--- config.mk ---
export PLATFORM = ihp-sg13g2
export DESIGN_NAME = reg_arb
export DESIGN_NICKNAME = d
export VERILOG_FILES = /design/src/rtl/reg_arb.sv
export SDC_FILE = /design/constraint.sdc
export NUM_CORES = 1
export LEC_CHECK = 0
export ABC_CLOCK_PERIOD_IN_PS = 1500
export BUFFER_PORTS_ARGS = -buffer_cell sg13g2_buf_2
export CELL_PAD_IN_SITES_DETAIL_PLACEMENT = 1
export CELL_PAD_IN_SITES_GLOBAL_PLACEMENT = 1
export CORE_MARGIN = 24
export CORE_UTILIZATION = 42
export DETAILED_ROUTE_END_ITERATION = 7
export MAX_ROUTING_LAYER = Metal4
export PLACE_DENSITY = 0.95
export SYNTH_ARGS = -nofsm -noshare
export SYNTH_HDL_FRONTEND = slang
export SYNTH_SLANG_ARGS = --single-unit
export TNS_END_PERCENT = 10
--- constraint.sdc ---
create_clock -name clk -period 1.5 [get_ports clk]
set_input_delay 0.15 -clock clk [delete_from_list [all_inputs] [get_ports clk]]
set_output_delay 0.15 -clock clk [all_outputs]
set_load 0.01 [all_outputs]
--- src/rtl/reg_arb.sv ---
// Purpose    : round-robin arbiter sharing one register bus between two masters.
// Latency    : req seen in IDLE at cycle N -> r_valid at N+1 -> mX_ack at N+2 -> IDLE at N+3.
// Backpressure: one transaction in flight; a losing or late master holds req until its ack.
//
// Ports
//   clk, reset            : clock and synchronous active-high reset
//   m0_* / m1_*           : master request channels (req/wen/addr/wdata in, ack/rdata out)
//   r_valid/r_wen/r_addr/r_wdata/r_rdata : shared register-file bus
//   busy                  : high whenever the FSM is not in IDLE
module reg_arb #(
    parameter int ADDR_W = 12,
    parameter int DATA_W = 32
) (
    input  logic              clk,
    input  logic              reset,

    input  logic              m0_req,
    input  logic              m0_wen,
    input  logic [ADDR_W-1:0] m0_addr,
    input  logic [DATA_W-1:0] m0_wdata,
    output logic              m0_ack,
    output logic [DATA_W-1:0] m0_rdata,

    input  logic              m1_req,
    input  logic              m1_wen,
    input  logic [ADDR_W-1:0] m1_addr,
    input  logic [DATA_W-1:0] m1_wdata,
    output logic              m1_ack,
    output logic [DATA_W-1:0] m1_rdata,

    output logic              r_valid,
    output logic              r_wen,
    output logic [ADDR_W-1:0] r_addr,
    output logic [DATA_W-1:0] r_wdata,
    input  logic [DATA_W-1:0] r_rdata,

    output logic              busy
);

    typedef enum logic [1:0] {
        IDLE  = 2'd0,
        ISSUE = 2'd1,
        DONE  = 2'd2
    } state_t;

    state_t state;
    state_t state_nxt;

    logic prio;    // preferred master when both request (0 = m0)
    logic gnt;     // master owning the in-flight transaction
    logic sel;     // master chosen in the current IDLE cycle
    logic any_req;

    assign any_req = m0_req | m1_req;
    // Contention goes to the preferred master; a lone requester always wins.
    assign sel     = (m0_req && m1_req) ? prio : m1_req;

    always_ff @(posedge clk) begin
        if (reset) begin
            state <= IDLE;
        end else begin
            state <= state_nxt;
        end
    end

    always_comb begin
        state_nxt = state;
        r_valid   = 1'b0;
        busy      = 1'b1;
        m0_ack    = 1'b0;
        m1_ack    = 1'b0;
        case (state)
            IDLE: begin
                busy = 1'b0;
                if (any_req) begin
                    state_nxt = ISSUE;
                end
            end
            ISSUE: begin
                r_valid   = 1'b1;
                state_nxt = DONE;
            end
            DONE: begin
                // Reset during DONE drops the transaction, so the ack is masked.
                m0_ack    = !gnt && !reset;
                m1_ack    =  gnt && !reset;
                state_nxt = IDLE;
            end
            default: begin
                state_nxt = IDLE;
            end
        endcase
    end

    // Grant capture, priority rotation and read-data return. Bus fields are
    // only loaded on a grant, so they hold their values while r_valid is low.
    always_ff @(posedge clk) begin
        if (reset) begin
            prio     <= 1'b0;
            gnt      <= 1'b0;
            r_wen    <= 1'b0;
            r_addr   <= '0;
            r_wdata  <= '0;
            m0_rdata <= '0;
            m1_rdata <= '0;
        end else begin
            if (state == IDLE && any_req) begin
                gnt     <= sel;
                prio    <= ~sel;
                r_wen   <= sel ? m1_wen   : m0_wen;
                r_addr  <= sel ? m1_addr  : m0_addr;
                r_wdata <= sel ? m1_wdata : m0_wdata;
            end
            if (state == ISSUE && !r_wen) begin
                if (gnt) begin
                    m1_rdata <= r_rdata;
                end else begin
                    m0_rdata <= r_rdata;
                end
            end
        end
    end

endmodule
==> results of run 1 <==
metal layers:
layer	track usage (%)	wire [microns]
Metal2	35.88	21620
Metal3	17.78	15330
Metal4	1.239	2625
Metal5	-	0
cells in the mapped netlist:
library cell | count | share of area [%]
o21ai_1 | 1 | 0.095
a21oi_2 | 41 | 6.2
buf_1 | 13 | 0.98
nand2_2 | 32 | 3.6
buf_4 | 10 | 1.5
nand2b_2 | 1 | 0.15
nand3b_1 | 1 | 0.13
nand2_1 | 142 | 11
and3_1 | 4 | 0.53
buf_2 | 3 | 0.28
nor2_2 | 1 | 0.11
nand2b_1 | 1 | 0.095
inv_1 | 3 | 0.17
nor2b_1 | 1 | 0.095
nor3_1 | 2 | 0.19
nand3_1 | 1 | 0.095
buf_8 | 14 | 3.4
nor2_1 | 3 | 0.23
buf_16 | 3 | 1.4
a22oi_1 | 45 | 5.1
tiehi | 1 | 0.076
and2_1 | 1 | 0.095
a21oi_1 | 70 | 6.6
inv_2 | 1 | 0.076
dfrbpq_1 | 113 | 58
nor3_2 | 1 | 0.17
registers in the layout, summed over array words and instances (netlist names):
name,flops
gnt,1
r_addr,12
prio,1
m0_rdata,32
r_wdata,32
m1_rdata,32
r_wen,1
state,2
kinds of logic (layout without fill, tap and decap cells):
kind of cell,count (synthesis),after routing
other,1,113
AO/OA/AOI/OAI,157,157
buffers and inverters,47,453
flip-flops,113,113
AND/OR/NAND/NOR,191,191
how the worst min path moves through the flow:
stage	slack, ns	from	depth (start not counted)	endpoint
floorplan	0.25	r_rdata[7]	2	m1_rdata[7]
global placement	0.29	m1_rdata[0]	2	m1_rdata[0]
detailed placement	0.29	m0_rdata[8]	2	m0_rdata[8]
CTS	0.00001	m0_addr[6]	3	r_addr[6]
global route	0.002	m0_wdata[13]	3	r_wdata[13]
finish	0.02	m0_addr[4]	3	r_addr[4]
power groups by stage:
stage	Sequential (mW)	Combinational, mW	Clock [mW]
after global routing	4.40	1.07	4.79
after global placement	4.40	0.751	0
final	4.39	0.999	4.60
after detailed placement	4.41	0.774	0
after floorplan	4.43	0.408	0
after CTS	4.38	0.928	4.52
critical path: cells and delay by family:
kind / cells / cell delay (ns)
buffers and inverters: 4 / 0.98
AOI/OAI and AO/OA: 3 / 0.49
through the flow:
stage               util, %  worst slack [ns]  hold WS (ns)
global placement      55.75            0.3196        0.2852
CTS                   68.69            0.2383    0.00001285
global route          68.77           0.05042      0.001651
finish                68.77           0.09053       0.02101
detailed placement    55.75            0.2727        0.2916
floorplan                 -            0.5980        0.2489
layout by cell type, fill, tap and decap left out:
cell / n
nor2b_1: 1
buf_2: 247
nand2_2: 32
nand3b_1: 1
buf_16: 16
buf_4: 1
nor2_1: 3
a21oi_2: 41
nand2_1: 142
nor2_2: 1
nor3_1: 2
and3_1: 4
and2_1: 1
o21ai_1: 1
dlygate4sd3_1: 80
tiehi: 113
dfrbpq_1: 113
buf_8: 36
a22oi_1: 45
inv_1: 18
nand3_1: 1
a21oi_1: 70
buf_1: 54
inv_2: 1
nand2b_2: 1
nor3_2: 1
nand2b_1: 1
area by class of cell:
class	instances	area, sq um	share of cell area (%)
Multi-Input combinational cell	348	3290	21.53
Sequential cell	113	5536	36.23
Timing Repair Buffer	385	4024	26.34
Clock inverter	15	81.65	0.5344
Tie cell	113	820.1	5.368
Inverter	4	23.59	0.1544
Clock buffer	49	1504	9.844
==> impl_metrics.yaml, run 1 <==
sta:
  clock_skew_ns: 0.01458
  finalCritPeriodShare_pct: 93.96
  relSlewSlack_pct: 84.96
  setup_viol: 0
  fanout_violations: 1
  rsz0062_at_grt: "no"
  setup-tns-final_ns: 0
  hold_viol_final: 0
  fin_crit_ns: 1.409
  worst_slew_pin_slew_ns: 0.3771
  fmax_mhz: 709.5
  slew_violations: 0
critical_path:
  crit_top_cell: "buf_1"
  critPathMaxFanout: 8
  r2r-start: "state[0]"
  cpPeakStageDelay_ns: 0.38
  crit_path_end: "r_addr[1]"
  worstSetupPathType: "in -> reg"
  reg2reg_slack_ns: 0.13
  cp_cell_sequence: "dlygate4sd3_1 -> buf_2 -> o21ai_1 -> buf_1 -> buf_1 -> a22oi_1 -> a21oi_1"
  critPathCaptureType: "flop"
  rr_endpoint: "r_wdata[19]"
  cp.required_ns: 1.71
  crit_path_start: "m0_req"
  slowest_stage: "dlygate4sd3_1"
  cp-start-kind: "primary input"
  r2r.worst_path.cells: 6
  arrival_ns: 1.62
cts:
  cts_setup_buffers: 0
  clkSinkCount: 113
  cts_buffers: 49
  htreeDepth: 5
  cts_tree: "done"
  clk_latency_ns: 0.38
  path_clk_slew_ns: 0.03
  cts_resized: 0
  postCtsHoldBufs: 79
  clock_path_buffers: 3
  root_buffer: "buf_8"
global_routing:
  grt_max_degree: 17
  antenna_found_initial: 0
  track_usage_pct: 18.26
  grt_pass1_wl_mm: 55.77
  grt_pass1_vias: 6213
  gr-total-overflow: 0
routing:
  dr.pass1.iters: 4
  drt_iter0_drc: 530
  antenna_left: 0
  vias_per_cell: 5.889
  vias: 6048
  drc: 0
  drt-total-wl_mm: 39.57
  drt-wirelength-per-cell_microns: 38.53
logic_synthesis:
  synth.avg_cell_area_sq_um: 18.84
  synth_area_sq_mm: 0.009589
  synth_compound_area_share_pct: 18.02
  ys_seq_area_share_pct: 57.74
  synth_comb_area_leader: "compound AO/OA/AOI/OAI gates"
  yosys.area_share.simple_pct: 16.28
  synthCells: 509
  synth_xor_area_share_pct: 0
  yosys_warnings: 1
  synthMuxAreaShare_pct: 0
  synth-seq-cells: 113
  synth_cell_types: 26
power:
  power_density_mw_per_mm2: 653.8
  clock_power_share_pct: 46.0
  p_switching_mw: 2.049
  peakVddDrop_uv: 8321
  swShare_pct: 20.51
  intPower_mw: 7.940
  total_power_mw: 9.989
  p_seq_share_pct: 44.0
  p_leak_nw: 450.0
  combPwrFrac_pct: 10.0
placed_design:
  gp_congestion: 0.7988
  dp_hpwl_mm: 23.20
  dpl.cell_count: 883
  postPlaceCellArea_sq_mm: 0.01239
  numPortBuffers: 238
die:
  initial_utilization_pct: 43.16
  die_height_microns: 199.1
  coreArea_sq_mm: 0.02222
  die_w_microns: 199.1
  io_pins: 239
  die_area_sq_mm: 0.03964
  num_rows: 39
  taps: 0
cells_and_area:
  syn_to_final_growth_pct: 59.34
  fin_area_sq_mm: 0.01528
  finalNonFillerCells: 1027
  layout.nets: 1140
  antenna_cells: 0
  drive_above_1_share_pct: 36.71
  fillCellCount: 1392
run:
  maxCapViolCount: 0
worst_hold_path:
  min_path_type: "in -> reg"
run_status:
  outcome: "finished with violations"
  violations: "max-fanout violations"
(Power assumes the default switching activity.)
==> run 2: changes to the inputs <==
Settings changed: ABC_CLOCK_PERIOD_IN_PS 1500 to 1600, CAP_MARGIN set to 20, CORE_UTILIZATION 42 to 39, GPL_TIMING_DRIVEN set to 0, PLACE_DENSITY 0.95 to 0.93.
Clock period 1.5 ns to 1.6 ns, I/O delays scaled along.
==> impl_metrics.yaml, run 2 (same netlist as run 1, synthesis figures left out) <==
routing:
  vias: 6084
  drt-total-wl_mm: 41.07
  drc: 0
  dr.pass1.iters: 4
  antenna_left: 0
  drt_iter0_drc: 555
  vias_per_cell: 5.844
  drt-wirelength-per-cell_microns: 39.45
power:
  clock_power_share_pct: 45.8
  intPower_mw: 7.509
  swShare_pct: 20.89
  p_leak_nw: 521.5
  p_seq_share_pct: 43.4
  peakVddDrop_uv: 15580
  p_switching_mw: 1.983
  power_density_mw_per_mm2: 603.2
  combPwrFrac_pct: 10.8
critical_path:
  reg2reg_slack_ns: 0.09
  r2r-start: "state[0]"
  arrival_ns: 1.74
  cp-start-kind: "flop"
  r2r.worst_path.cells: 8
  crit_path_start: "state[0]"
  critPathCaptureType: "flop"
  slowest_stage: "dfrbpq_1"
  critPathMaxFanout: 8
  cp.required_ns: 1.83
  rr_endpoint: "r_wdata[19]"
  cpPeakStageDelay_ns: 0.21
  worstSetupPathType: "reg -> reg"
  crit_top_cell: "buf_8"
  cp_cell_sequence: "nor2_2 -> and3_1 -> buf_8 -> buf_2 -> buf_8 -> buf_1 -> a22oi_1 -> a21oi_1"
cells_and_area:
  largest_registers: "m0_rdata: 32 flops, m1_rdata: 32 flops, r_wdata: 32 flops"
  drive_above_1_share_pct: 38.23
  final_cell_mix: "buf_2, nand2_1, dfrbpq_1, tiehi, dlygate4sd3_1"
  final_common_cell: "buf_2"
  layout.nets: 1154
  finalNonFillerCells: 1041
  fin_area_sq_mm: 0.01574
  syn_to_final_growth_pct: 64.11
  antenna_cells: 0
die:
  coreArea_sq_mm: 0.02366
  io_pins: 239
  initial_utilization_pct: 40.53
  die_height_microns: 204.8
  taps: 0
  die_area_sq_mm: 0.04195
  num_rows: 40
  die_w_microns: 204.8
worst_hold_path:
  hold_depth: 3
  hp-start: "m0_wdata[16]"
  min_path_type: "in -> reg"
  min_to: "r_wdata[16]"
sta:
  setup-tns-final_ns: 0
  fanout_violations: 1
  hold_viol_final: 0
  finalCritPeriodShare_pct: 94.43
  fin_crit_ns: 1.511
  setup_viol: 0
  slew_violations: 0
  rsz0062_at_grt: "no"
  fmax_mhz: 661.8
  worst_slew_pin_slew_ns: 0.2990
  setup_ws_ns: 0.08905
  relSlewSlack_pct: 88.08
  clock_skew_ns: 0.01766
cts:
  cts_tree: "done"
  cts_buffers: 49
  clkSinkCount: 113
  root_buffer: "buf_8"
  cts_setup_buffers: 0
  clock_path_buffers: 3
  htreeDepth: 5
  path_clk_slew_ns: 0.03
  clk_latency_ns: 0.38
run_status:
  violations: "max-fanout violations"
  outcome: "finished with violations"
placed_design:
  dp_slack_ns: 0.08699
  numPortBuffers: 237
  gp_congestion: 0.8065
  postPlaceCellArea_sq_mm: 0.01284
  dpl.cell_count: 897
  dp_hpwl_mm: 24.49
global_routing:
  track_usage_pct: 18.01
  antenna_found_initial: 0
  gr-total-overflow: 0
  grt_pass1_wl_mm: 58.32
  grt_pass1_vias: 6395
  grt_max_degree: 17
run:
  maxCapViolCount: 0
-- run 2: final cells by class --
| class | instances | area (sq um) |
|---|---|---|
| tie | 113 | 820.1 |
| clock inverter | 15 | 81.65 |
| timing repair buffer | 356 | 3749 |
| fill | 1502 | 7923 |
| buffer | 43 | 733.0 |
| multi-input combinational | 348 | 3290 |
| sequential | 113 | 5536 |
| clock buffer | 49 | 1504 |
| inverter | 4 | 23.59 |
-- run 2: routing by layer --
metal	track usage [%]	wire [microns]	up-vias
Metal1	-	-	2768
Metal2	35.23	22530	3056
Metal3	17.55	16170	260
Metal4	1.385	2375	0
Metal5	-	0	-
-- run 2: power by group through the flow --
stage,Combinational (mW),Clock [mW],Sequential (mW)
floorplan,0.383,0,4.15
global placement,0.754,0,4.12
detailed placement,0.815,0,4.13
CTS,0.965,4.26,4.11
global route,1.09,4.53,4.13
finish,1.03,4.35,4.12
-- run 2: stage by stage --
stage          hold WS (ns)  total power, mW  utilization, %
2_1_floorplan        0.2589            4.534               -
3_3_place_gp         0.2858            4.876           53.05
3_5_place_dp         0.2894            4.944           54.25
4_1_cts            0.002579            9.335           66.47
5_1_grt             0.01697            9.746           66.51
6_report            0.03654            9.492           66.51
-- run 2: what timing repair did --
item,4_1_cts,5_1_grt
endpoints found under the setup margin,0,34
gates resized for setup,0,5
hold buffers,80,0
endpoints found under the hold margin,107,0
-- run 2: how the worst max path moves through the flow --
stage,end,slack [ns],depth (start not counted)
floorplan,m1_rdata[10],0.70,7
global route,r_wdata[13],0.03,8
detailed placement,r_wdata[5],0.09,8
CTS,r_addr[0],0.03,8
global placement,m0_rdata[11],0.55,5
finish,r_wdata[19],0.09,8
-- run 2: critical path: cells and delay by family (launching register included) --
family | cells | cell delay (ns)
compound gates | 2 | 0.30
buf+inv | 4 | 0.56
flops | 1 | 0.21
simple gates | 2 | 0.31
